<file path="config.mk">
export PLATFORM = asap7
export DESIGN_NAME = tlb_cache
export DESIGN_NICKNAME = d
export VERILOG_FILES = /design/src/rtl/tlb_cache.sv
export SDC_FILE = /design/constraint.sdc
export NUM_CORES = 1
export LEC_CHECK = 0
export BUFFER_PORTS_ARGS = -buffer_cell BUFx4_ASAP7_75t_R
export CAP_MARGIN = 30
export CORE_ASPECT_RATIO = 0.5
export CORE_MARGIN = 0.5
export CORE_UTILIZATION = 55
export CORNER = BC
export CTS_CLUSTER_SIZE = 14
export DETAILED_ROUTE_END_ITERATION = 7
export GPL_TIMING_DRIVEN = 0
export PLACE_DENSITY = 0.82
export SLEW_MARGIN = 20
export SYNTH_ARGS = -nofsm -noshare
export SYNTH_HDL_FRONTEND = slang
export SYNTH_SLANG_ARGS = --single-unit
</file>
<file path="constraint.sdc">
# times in ps, capacitances in fF
create_clock -name clk -period 550 [get_ports clk]
set_input_delay 27.5 -clock clk [delete_from_list [all_inputs] [get_ports clk]]
set_output_delay 27.5 -clock clk [all_outputs]
set_load 10 [all_outputs]
</file>
<file path="src/rtl/tlb_cache.sv">
// rtl/tlb_cache.sv - fully-associative TLB with one-cycle lookup, fill, invalidate and flush
module tlb_cache #(
    parameter int ENTRIES   = 8,
    parameter int VA_WIDTH  = 32,
    parameter int PA_WIDTH  = 32,
    parameter int PAGE_BITS = 12
) (
    input  logic                               clk,
    input  logic                               reset,
    input  logic                               lookup_valid,
    input  logic [VA_WIDTH-1:0]                lookup_va,
    input  logic                               lookup_store,
    input  logic                               fill_valid,
    input  logic [VA_WIDTH-PAGE_BITS-1:0]      fill_vpn,
    input  logic [PA_WIDTH-PAGE_BITS-1:0]      fill_ppn,
    input  logic                               fill_dirty,
    input  logic                               inval_valid,
    input  logic [VA_WIDTH-PAGE_BITS-1:0]      inval_vpn,
    input  logic                               flush,
    output logic                               resp_valid,
    output logic                               resp_hit,
    output logic [PA_WIDTH-1:0]                resp_pa,
    output logic                               resp_dirty,
    output logic [$clog2(ENTRIES):0]           count,
    output logic                               full
);
    localparam int VPN_W = VA_WIDTH - PAGE_BITS;
    localparam int PPN_W = PA_WIDTH - PAGE_BITS;
    localparam int IDX_W = $clog2(ENTRIES);
    localparam int CNT_W = IDX_W + 1;

    logic [ENTRIES-1:0] valid;
    logic [ENTRIES-1:0] dirty;
    logic [VPN_W-1:0]   tag [ENTRIES];
    logic [PPN_W-1:0]   ppn [ENTRIES];
    logic [IDX_W-1:0]   ptr;

    logic             lk_hit, fl_hit, inv_hit, has_free, evict;
    logic [IDX_W-1:0] lk_idx, fl_idx, inv_idx, free_idx, fill_idx;
    logic [VPN_W-1:0] lk_vpn;

    assign lk_vpn = lookup_va[VA_WIDTH-1:PAGE_BITS];

    // All searches use pre-edge state; the free search runs high-to-low so the lowest index wins.
    always_comb begin
        lk_hit   = 1'b0;
        lk_idx   = '0;
        fl_hit   = 1'b0;
        fl_idx   = '0;
        inv_hit  = 1'b0;
        inv_idx  = '0;
        has_free = 1'b0;
        free_idx = '0;
        for (int i = ENTRIES - 1; i >= 0; i--) begin
            if (valid[i] && tag[i] == lk_vpn) begin
                lk_hit = 1'b1;
                lk_idx = IDX_W'(i);
            end
            if (valid[i] && tag[i] == fill_vpn) begin
                fl_hit = 1'b1;
                fl_idx = IDX_W'(i);
            end
            if (valid[i] && tag[i] == inval_vpn) begin
                inv_hit = 1'b1;
                inv_idx = IDX_W'(i);
            end
            if (!valid[i]) begin
                has_free = 1'b1;
                free_idx = IDX_W'(i);
            end
        end
        evict    = !fl_hit && !has_free;
        fill_idx = fl_hit ? fl_idx : (has_free ? free_idx : ptr);
    end

    // Later assignments override earlier ones, so flush/inval/fill win over the store-hit dirty update.
    always_ff @(posedge clk) begin
        if (reset) begin
            valid      <= '0;
            dirty      <= '0;
            ptr        <= '0;
            resp_valid <= 1'b0;
            resp_hit   <= 1'b0;
            resp_pa    <= '0;
            resp_dirty <= 1'b0;
            for (int i = 0; i < ENTRIES; i++) begin
                tag[i] <= '0;
                ppn[i] <= '0;
            end
        end else begin
            resp_valid <= lookup_valid;
            resp_hit   <= lookup_valid && lk_hit;
            resp_pa    <= (lookup_valid && lk_hit) ?
                          {ppn[lk_idx], lookup_va[PAGE_BITS-1:0]} : '0;
            resp_dirty <= lookup_valid && lk_hit && (dirty[lk_idx] || lookup_store);

            if (lookup_valid && lk_hit && lookup_store)
                dirty[lk_idx] <= 1'b1;

            if (flush) begin
                valid <= '0;
                dirty <= '0;
                ptr   <= '0;
            end else if (inval_valid) begin
                if (inv_hit)
                    valid[inv_idx] <= 1'b0;
            end else if (fill_valid) begin
                valid[fill_idx] <= 1'b1;
                dirty[fill_idx] <= fill_dirty;
                tag[fill_idx]   <= fill_vpn;
                ppn[fill_idx]   <= fill_ppn;
                if (evict)
                    ptr <= ptr + 1'b1;
            end
        end
    end

    always_comb begin
        count = '0;
        for (int i = 0; i < ENTRIES; i++)
            count = count + CNT_W'(valid[i]);
    end

    assign full = (count == CNT_W'(ENTRIES));

endmodule

</file>
Word level (Yosys, flattened, before mapping)
Memories as Yosys holds them, arrays and structs flattened. A register that Yosys moved wholly into a read port is not among the register bits. Cells that the tools add are included.

Bits of input ports: 100. Logic and storage cells: 191. Output and inout bits: 40. Register bits after elaboration: 54. Memory bits (writable): 320. Memories kept: 2.

Memory list: ppn (depth 8, width 20, rd ports 1, clocked after Yosys merged registers in 1, write ports 8, RTL line 35) `logic [PPN_W-1:0] ppn [ENTRIES];`; tag (depth 8, width 20, rd ports 8, clocked after Yosys merged registers in 0, write ports 8, RTL line 34) `logic [VPN_W-1:0] tag [ENTRIES];`.

Eq/ne operators: 26. $add $sub $neg: 8. Bitwise operators: 6. Reduce and logical (&&, ||, !) cells: 41. $lt $le $gt $ge: 6. Multiplexer cells: 95.

Operators by type and width (count): 20-bit equality test (24); 3-bit 2-to-1 mux (36); 8-bit 2-to-1 mux (7); 1-bit 2-to-1 mux (45); 20-bit 2-to-1 mux (2); 20-bit OR reduction (2); 1-bit logical AND (31); 4-bit by 1-bit adder with 4-bit output (4); 8-bit bitwise OR (2); 3-bit by 4-bit less-than comparator with 1-bit output, second input constant (3); 1-bit demux with 3-bit select (3); 3-bit by 1-bit >= comparator with 1-bit output, second input constant (3); 8-bit bitwise AND (1); 8-bit bitwise mux (1); 8-bit NOT (1); 3-bit by 1-bit adder with 4-bit output (1); 4-bit equality test, second input constant (1); 2-bit OR reduction (2); 2-bit by 1-bit adder with 3-bit output (1); 3-bit by 1-bit adder with 3-bit output, second input constant (1); 1-bit binary-select mux with 3-bit select (1); 3-bit AND reduction (1); 1-bit by 1-bit adder with 2-bit output (1); 1-bit zero test (2); other kinds (5) (6).

Depth between registers and ports, before layout
Gate-level depths: netlist of the first run.

Depth in word-level cells: 20. Mapped depth: 15. Gate-level depth less buffers: 10.

Worst setup path before layout of the first run
Ideal clock, no wire load.

Kind: flip-flop to output port. Start point: register valid[3]. End point: output port count[1]. Path slack: 156.2 ps. Required time: 522.5 ps. Path buffers: 0. Cell stages (with the launch flop): 7. Arrival time: 366.3 ps. Path through: DFFHQNx1 -> FAx1 -> FAx1 -> INVx1 -> FAx1 -> OR2x2 -> FAx1.

Cells in the longest elaborated chain, start to end: 5.

RTL lines: start, declared (RTL line 32) `logic [ENTRIES-1:0] valid;`; start signal, assigned (RTL line 79) `valid <= '0;`; start signal, assigned (RTL line 101) `valid <= '0;`; start signal, assigned by index (RTL line 106) `valid[inv_idx] <= 1'b0;`; 3-bit by 1-bit adder with 4-bit output (RTL line 121) `count = count + CNT_W'(valid[i]);`; 4-bit by 1-bit adder with 4-bit output (4 in series) (RTL line 121); end, declared (RTL line 24) `output logic [$clog2(ENTRIES):0] count,`.

No other way between the ends.

Worst setup path in the final report of the first run
Start point: register valid[3]. End point: output port count[2].

Same word-level chain as after synthesis.

==> results of run 1 <==
## metal layers
layer | vias to the layer above | global-route usage [%]
M5 | 92 | 8.37
M4 | 964 | 11.3
M1 | 11100 | -
M6 | 15 | 0.836
M2 | 17100 | 38.5
M7 | - | 0.448
M3 | 3775 | 37.6
## critical path, cell delays in order (launching register included)
cell,delay (ps)
DFFHQNx1,61
FAx1,64
FAx1,52
INVx1,14
FAx1,59
OR2x2,30
FAx1,18
XNOR2x2,29
BUFx4,25
## per-stage QoR
step | hold WS (ps) | std cells | area, µm² | setup slack [ps]
finish | 5.28 | 3449 | 424 | 87.5
detailed placement | 42.2 | 3272 | 403 | 146
CTS | 2.34 | 3449 | 424 | 89.2
global route | 2.99 | 3449 | 424 | 77.8
floorplan | 30.4 | 2990 | 387 | 156
global placement | 42.0 | 3272 | 403 | 146
## area by class of cell
cell class                      instances  area [µm²]
Fill cell                            3451         274
Clock buffer                           30        9.19
Multi-Input combinational cell       2125         243
Tap cell                              173        5.04
Inverter                              124        5.42
Timing Repair Buffer                  254        21.7
Sequential cell                       374         109
Buffer                                367        30.0
Clock inverter                          2       0.627
## path summary, 6_finish.rpt
path	slack [ps]	cells after the start	from	to
hold / removal	5	3	fill_vpn[2]	tag[4][2]
setup reg to reg	149	14	tag[3][5]	resp_dirty
setup / recovery	87	8	valid[3]	count[2]
hold reg to reg	43	2	ppn[7][13]	ppn[7][13]
## cell families (layout without fill, tap and decap cells)
kind of cell / count (synthesis) / in the layout
compound gates: 885 / 885
flops: 374 / 374
buf+inv: 491 / 777
simple gates: 957 / 957
fa+ha+maj: 4 / 4
xor+xnor: 279 / 279
## synth_stat cells, types with 46 or more instances
library cell / number / share of area (%)
OA21x2: 145 / 3.8
NOR2x1: 173 / 3.9
XOR2x2: 68 / 2.8
OR5x1: 62 / 1.9
XNOR2x2: 209 / 8.7
DFFHQNx1: 374 / 28
OAI21x1: 150 / 4.5
OR4x1: 140 / 3.7
BUFx2: 306 / 5.8
AO21x1: 332 / 7.5
INVx1: 124 / 1.4
NOR3x1: 154 / 6.4
OR3x1: 112 / 2.5
AND2x2: 187 / 4.2
AO22x1: 46 / 1.6
OA211x2: 59 / 1.8
OAI22x1: 48 / 1.8
## power by group
part / internal (mW) / switching [mW]
registers: 1.04 / 0.00572
clock network: 0.491 / 0.402
logic: 0.171 / 0.207
## sequential cells by signal, summed over array words and instances (netlist names)
register / cells
ppn: 160
tag: 160
resp_pa: 32
dirty: 8
valid: 8
ptr: 3
resp_dirty: 1
resp_hit: 1
resp_valid: 1
## timing repair
action / in CTS / in global routing
hold endpoints to repair: 189 / 0
hold buffers: 145 / 0
gates resized for setup: 0 / 0
setup buffers: 0 / 0
==> results.md, run 1 <==
* Core footprint at 698 µm²
* Crit path max fanout at 8
* GP Congestion at 0.748
* Max layer used: M7
* Synth Flop Type: DFFHQNx1
* Skew-Pair Late Insertion Delay at 83 ps
* PD cells at 5460 mW/mm²
* TritonCTS Buffers at 30
* Final clock skew at 11.0 ps
* Largest net degree at the start of global routing at 18
* Setup-failing EPs final at 0
* Hold/Removal Path Class: in2reg
* Post-Synthesis Cell Area at 387 µm²
* Antenna Violating Nets Remaining at 0
* Xor-xnor portion of the synthesized cell area at 11.6%
* Final Max Slew Viols at 0
* Drt pass-1 iters at 5
* Rows at 69
* CP Data Required Time at 523 ps
* Post-detail-place hpwl at 9200 µm
* GR Overflow Total at 0
* Inserted Diodes at 0
* WL M2 at 3570 µm
* Root Buffer: BUFx8
* CTS tree: built
* Final Hold Viols at 0
* RSZ-0062 raised after global routing: false
* Vias per cell at 9.56
* Adder-cell share of the synthesized area at 0.211%
* Routed wire length at 12,900 µm
* Total Power Consumption at 2.31 mW
* Die H at 19.8 µm
* Syn Inst Count at 2,990
* H-tree Lvls at 1
* Combinational family with the most area after synthesis: simple AND/OR/NAND/NOR gates
* Vias in the first global route at 28,700
* Simple-gate share of the synthesized area at 25.8%
* Layout cell share with drive strength beyond 1 at 41.7%
* Slew Limit Headroom at 75.5%
* Most frequent cells in the layout: 451 x BUFx2, 374 x DFFHQNx1, 332 x AO21x1
* CTS sink count at 374
* DIE WIDTH at 38.5 µm
* Seq/Total Area, Yosys at 28.2%
* M4 wire length at 2460 µm
* DIE AREA at 761 µm²
* 1st-iter DRT viols at 862
* CTS Buffer Depth at 3
* Status: finished, final reports clean
* Total GRT Usage at 19.6%
* Area added between synthesis and finish at 9.44%
* Final period util at 84.1%
* Leakage at 295 nW
* Crit path kind: reg2out
* Routed len/inst at 3.73 µm
* I/O Buffers at 109
* Slew @ Worst Pin at 78.4 ps
* Post-layout util at 60.7%
* Crit path time final at 463 ps
* Compound-gate portion of the synthesized area at 25.1%
* Critical Path Start Type: register
* Post-layout nets at 3,380
* Async S/R FF share, synth at 0%
* Via count at 33,000
* Worst endpoint data arrival time at 435 ps
* Initial core utilization at 55.5%
* Yosys reg bits at 374
* Max VDD drop at 4.01 mV
* Syn nets at 3,094
* Crit. End Element: output port
* Distinct cells, synth at 40
* DRC violations left at 0
* Setup TNS at 0 ps
* Clk pin slew, worst setup/hold paths at 11 ps
* First-pass GRT wire length at 17,700 µm
* Max-Cap Viols at 0
* Syn avg cell area at 0.129 µm²
* Max Clock Freq at 2.16 GHz
* DR WL M3 at 5690 µm
* I/O pins at 140
* Synth warnings at 1
* Commonest non-fill, non-tap cell in the layout: BUFx2
Note: power is estimated with default switching activity, not from simulation.
==> run 2: changes to the inputs <==
PLACE_DENSITY = 0.84   (was 0.82)
clock period = 380 ps   (was 550 ps; I/O delays follow)
==> results.md, run 2 (same netlist as run 1, synthesis figures left out) <==
* Vias per cell at 9.55 (about the same)
* Crit path launch: valid[3]
* Critical-path cell list: FAx1 > FAx1 > INVx1 > FAx1 > OR2x2 > FAx1 > XNOR2x2 > BUFx6f
* GR Overflow Total at 0 (unchanged)
* Clk pin slew, worst setup/hold paths at 12 ps (about the same)
* Area post-placement at 403 µm² (about the same)
* Core footprint at 698 µm² (unchanged)
* Post-detail-place hpwl at 9040 µm (-1.8%)
* Via count at 33,300 (+1.1%)
* Sw Share at 26.5% (-0.028 points)
* Worst Reg-to-Reg Cells at 13 (-1)
* Final period util at 102%
* Final hold slack at 3.69 ps (-1.59 ps)
* Finished Layout Cells at 3,489 (+1.2%)
* Slew @ Worst Pin at 85.1 ps (+6.70 ps)
* Max-Cap Viols at 0 (unchanged)
* Crit path max fanout at 2 (-6)
* Post-layout nets at 3,419 (+1.2%)
* Clock power frac at 38.6% (about the same)
* Post-layout util at 61.2% (+0.54 points)
* Die H at 19.8 µm (unchanged)
* Reg power frac at 44.9% (-0.2 points)
* Violated checks: negative setup slack
* P_int at 2.47 mW (+46%)
* PD cells at 7880 mW/mm² (+44%)
* DIE AREA at 761 µm² (unchanged)
* # placed instances at 3,272 (unchanged)
* Antenna Violating Nets Remaining at 0 (unchanged)
* I/O Buffers at 109 (unchanged)
* DIE WIDTH at 38.5 µm (unchanged)
* Crit path kind: reg2out
* Critical Path Start Type: register
* Area added between synthesis and finish at 10.4%
* Gate power share at 16.5% (+0.2 points)
* Fin area at 427 µm² (+0.89%)
* Setup-failing EPs final at 8 (+8)
* H-tree Lvls at 1 (unchanged)
* R2r setup slk at -2 ps (-151 ps)
* Critical path's slowest cell: FAx1
* Worst endpoint data arrival time at 367 ps (-68 ps)
* Max Clock Freq at 2.59 GHz
* Commonest non-fill, non-tap cell in the layout: BUFx2
* Final Max Slew Viols at 0 (unchanged)
* First-pass GRT wire length at 17,700 µm (-0.20%)
* Worst Setup EP: count[2]
* Slowest stage delay, CP at 49 ps (-15 ps)
* Final Hold Viols at 0 (unchanged)
* GP Congestion at 0.752 (+0.51%)
* CP Data Required Time at 361 ps (-161 ps)
* DRC violations left at 0 (unchanged)
* Inserted Diodes at 0 (unchanged)
* CP dominant cell by count: FAx1
* Vias in the first global route at 28,700 (-0.13%)
* Hold/Removal Path Class: in2reg
* Total GRT Usage at 19.5% (-0.065 points)
* Most frequent cells in the layout: 470 x BUFx2, 368 x DFFHQNx1, 331 x AO21x1
* Slew Limit Headroom at 73.4% (-2.1 points)
* Leakage at 299 nW (+1.3%)
* Layout cell share with drive strength beyond 1 at 42.7% (+0.97 points)
* Largest registers: ppn: 160 flops, tag: 160 flops, resp_pa: 32 flops
* Final clock skew at 11.8 ps (+0.740 ps)
* Crit. End Element: output port
* RSZ-0062 raised after global routing: true
* RR Endpoint: ppn[0][17]
* 1st-iter DRT viols at 1,037 (+20%)
* Routed wire length at 12,800 µm (-0.23%)
* TritonCTS Buffers at 30 (unchanged)
* I/O pins at 140 (unchanged)
* Skew-Pair Late Insertion Delay at 85 ps (about the same)
* Status: finished with violations
* Crit path time final at 386 ps
* Routed len/inst at 3.67 µm (-1.4%)
* Rows at 69 (unchanged)
* Setup TNS at -14.7 ps (-14.7 ps)
* CTS Buffer Depth at 3 (unchanged)
* Fillers at 3,449 (-0.058%)
* Initial core utilization at 55.5% (unchanged)
* RR Startpoint: tag[2][19]
* Largest net degree at the start of global routing at 18 (unchanged)
* Switching power at 0.894 mW (+45%)
* CTS sink count at 374 (unchanged)
* CTS tree: built
* Final worst slack at -6.14 ps (-93.6 ps)
* Drt pass-1 iters at 8 (+3)
* Root Buffer: BUFx8
* Max VDD drop at 6.84 mV (+71%)
## run 2: changes by cell type in the layout (fill, tap and decap cells not counted), sizes merged
cell / previous run / this run
BUF: 651 / 691
## run 2: through the flow
| stage | worst slack, ps | power, mW |
|---|---|---|
| 4_1_cts | -5.88 | 3.34 |
| 3_3_place_gp | -13.9 | 2.05 |
| 2_1_floorplan | -2.36 | 1.94 |
| 3_5_place_dp | -15.0 | 2.06 |
| 6_report | -6.14 | 3.37 |
| 5_1_grt | -16.1 | 3.40 |
## run 2: repair_timing
action | in CTS | in global routing
resized for setup | 5 | 23
pin swaps | 7 | 6
cloned | 0 | 1
endpoints found under the hold margin | 194 | 0
hold buffers | 173 | 0
setup buffers | 3 | 8
endpoints found under the setup margin | 9 | 93
## run 2: layer usage
| layer | global-route usage [%] | wire (µm) | vias to the layer above |
|---|---|---|---|
| M7 | 0.284 | 19 | - |
| M6 | 0.0911 | 76 | 6 |
| M5 | 8.14 | 967 | 96 |
| M4 | 10.5 | 2450 | 972 |
| M3 | 38.1 | 5780 | 3812 |
| M2 | 39.1 | 3530 | 17300 |
| M1 | - | - | 11100 |
## run 2: layout make-up
class / count / area (µm²) / share of cell area, %
Multi-Input combinational cell: 2125 / 243 / 56.8
Inverter: 124 / 5.44 / 1.27
Sequential cell: 374 / 109 / 25.5
Tap cell: 173 / 5.04 / 1.18
Clock inverter: 2 / 0.627 / 0.147
Timing Repair Buffer: 294 / 24.9 / 5.83
Clock buffer: 31 / 9.26 / 2.17
Buffer: 366 / 30.3 / 7.08
## run 2: critical path, delay by kind of cell (launching register included)
family                   cells  cell delay [ps]
flip-flops                   1               47
buffers and inverters        2               30
XOR/XNOR                     1               29
AND/OR/NAND/NOR              1               24
adder cells (fa/ha/maj)      4              153
## run 2: power by group through the flow
| stage | combinational (mW) | sequential [mW] | clock (mW) |
|---|---|---|---|
| after global placement | 0.499 | 1.56 | 0 |
| after CTS | 0.538 | 1.51 | 1.29 |
| after global routing | 0.557 | 1.51 | 1.34 |
| after floorplan | 0.381 | 1.55 | 0 |
| after detailed placement | 0.503 | 1.56 | 0 |
| final | 0.557 | 1.51 | 1.30 |
## run 2: how the worst min path moves through the flow
stage | startpoint | to | slack, ps | cells after the start
after floorplan | lookup_va[0] | resp_pa[0] | 22 | 1
after global placement | lookup_va[2] | resp_pa[2] | 40 | 2
after detailed placement | lookup_va[3] | resp_pa[3] | 40 | 2
after CTS | fill_ppn[15] | ppn[4][15] | 0.09 | 5
after global routing | fill_ppn[15] | ppn[4][15] | 1 | 5
final | fill_ppn[15] | ppn[4][15] | 4 | 5
==> run 3: changes to the inputs <==
CORE_MARGIN = 1.5   (was 0.5)
==> results.md, run 3 (same netlist as run 1, synthesis figures left out) <==
* Vias in the first global route at 28,600 (-0.056%)
* Skew-Pair Late Insertion Delay at 84 ps (about the same)
* CTS Buffer Depth at 3 (unchanged)
* Post-layout nets at 3,408 (-0.32%)
* GR Util M2 at 32.3% (-6.8 points)
* Max-Cap Viols at 0 (unchanged)
* RR Startpoint: tag[4][11]
* H-tree Lvls at 1 (unchanged)
* Crit. End Element: output port
* Rows at 69 (unchanged)
* CTS tree: built
* Commonest non-fill, non-tap cell in the layout: BUFx2
* DIE AREA at 882 µm² (+16%)
* Post-layout util at 61.1% (-0.13 points)
* Max Clock Freq at 2.59 GHz (about the same)
* RSZ-0062 raised after global routing: true
* Final Max Slew Viols at 0 (unchanged)
* Via count at 32,800 (-1.5%)
* Routed len/inst at 3.72 µm (+1.3%)
* Slew @ Worst Pin at 96.3 ps (+11.2 ps)
* Final clock skew at 12.1 ps (+0.378 ps)
* Initial core utilization at 55.5% (unchanged)
* Final worst slack at -6.15 ps (-0.00747 ps)
* Largest registers: ppn: 160 flops, tag: 160 flops, resp_pa: 32 flops
* Largest net degree at the start of global routing at 18 (unchanged)
* Crit path time final at 386 ps (+0.00747 ps)
* Leakage at 299 nW (-0.28%)
* Hold_sp: fill_ppn[6]
* CP Data Required Time at 361 ps (about the same)
* Inserted Diodes at 0 (unchanged)
* GP Congestion at 0.757 (+0.70%)
* Core footprint at 698 µm² (unchanged)
* PD cells at 7870 mW/mm² (about the same)
* CTS sink count at 374 (unchanged)
* I/O Buffers at 109 (unchanged)
* Antenna Violating Nets Remaining at 0 (unchanged)
* 1st-iter DRT viols at 1,015 (-2.1%)
* Drt pass-1 iters at 5 (-3)
* Worst Reg-to-Reg Cells at 13 (unchanged)
* Root Buffer: BUFx8
* Die H at 21.8 µm (+10%)
* Crit path launch: valid[6]
* Final Hold Viols at 0 (unchanged)
* Post-detail-place hpwl at 9150 µm (+1.3%)
* DIE WIDTH at 40.5 µm (+5.2%)
* Area added between synthesis and finish at 10.2%
* Final period util at 102% (about the same)
* Status: finished with violations
* M3 GRT Util at 32.3% (-5.8 points)
* Critical Path Start Type: register
* Most frequent cells in the layout: 463 x BUFx2, 370 x DFFHQNx1, 331 x AO21x1
* Crit path max fanout at 8 (+6)
* I/O pins at 140 (unchanged)
* Setup TNS at -9.26 ps (+5.47 ps)
* Crit path kind: reg2out
* Worst hold stages at 5 (unchanged)
* Total GRT Usage at 16.8% (-2.8 points)
* DRC violations left at 0 (unchanged)
* Slew Limit Headroom at 69.9% (-3.5 points)
* M4 global-route usage at 10.1% (-0.40 points)
* Setup-failing EPs final at 2 (-6)
* Worst endpoint data arrival time at 367 ps (about the same)
* Clk pin slew, worst setup/hold paths at 11 ps (about the same)
* Vias per cell at 9.44 (-1.2%)
* First-pass GRT wire length at 18,000 µm (+1.7%)
* Violated checks: negative setup slack
* GR peak layer: M3
* Max VDD drop at 5.16 mV (-24%)
* Hold/Removal Path Class: in2reg
* Layout cell share with drive strength beyond 1 at 42.4% (-0.25 points)
* GR Overflow Total at 0 (unchanged)
* Routed wire length at 12,900 µm (+0.97%)
* TritonCTS Buffers at 30 (unchanged)
[run 3: per-stage QoR]
stage	total power, mW	std cells	cell area [µm²]	setup slack [ps]	hold WS (ps)
2_1_floorplan	1.94	2990	387	-2.36	21.9
3_3_place_gp	2.06	3272	403	-16.7	39.6
3_5_place_dp	2.06	3272	403	-17.0	39.7
4_1_cts	3.33	3469	425	-7.27	0.00402
5_1_grt	3.40	3478	427	-12.2	0.489
6_report	3.36	3478	427	-6.15	1.74
[run 3: final timing paths]
| check | endpoint | slack [ps] |
|---|---|---|
| worst max-delay path | count[2] | -6 |
| worst min-delay path | ppn[3][6] | 2 |
| worst max register to register | resp_pa[22] | 0.4 |
| worst min register to register | ppn[7][13] | 43 |
[run 3: report_power, final]
part,switching (mW),internal (mW)
clock network,0.578,0.714
logic,0.302,0.252
registers,0.00814,1.50
[run 3: final cells by class]
cell class / instances / area, µm²
timing repair buffer: 282 / 24.0
clock buffer: 31 / 9.26
clock inverter: 2 / 0.627
fill: 3403 / 272
sequential: 374 / 109
tap: 173 / 5.04
multi-input combinational: 2125 / 243
inverter: 124 / 5.44
buffer: 367 / 30.3
[run 3: critical path: stages (launching register included)]
cell and delay, ps:
DFFHQNx1 35, BUFx2 27, INVx1 27, FAx1 46, INVx1 14, FAx1 43
OR2x2 24, FAx1 17, XNOR2x2 31, BUFx6f 17
[run 3: layer usage]
| metal | wire [µm] | vias up |
|---|---|---|
| M2 | 3500 | 16900 |
| M4 | 2490 | 922 |
| M7 | 11 | - |
| M5 | 1060 | 98 |
| M6 | 116 | 4 |
| M1 | - | 11100 |
| M3 | 5770 | 3747 |
[run 3: repair_timing]
action,4_1_cts,5_1_grt
gates cloned,0,1
gates resized for setup,4,19
endpoints found under the hold margin,197,1
setup buffers,4,7
setup endpoints to repair,4,122
pin swaps,6,6
hold buffers,160,1
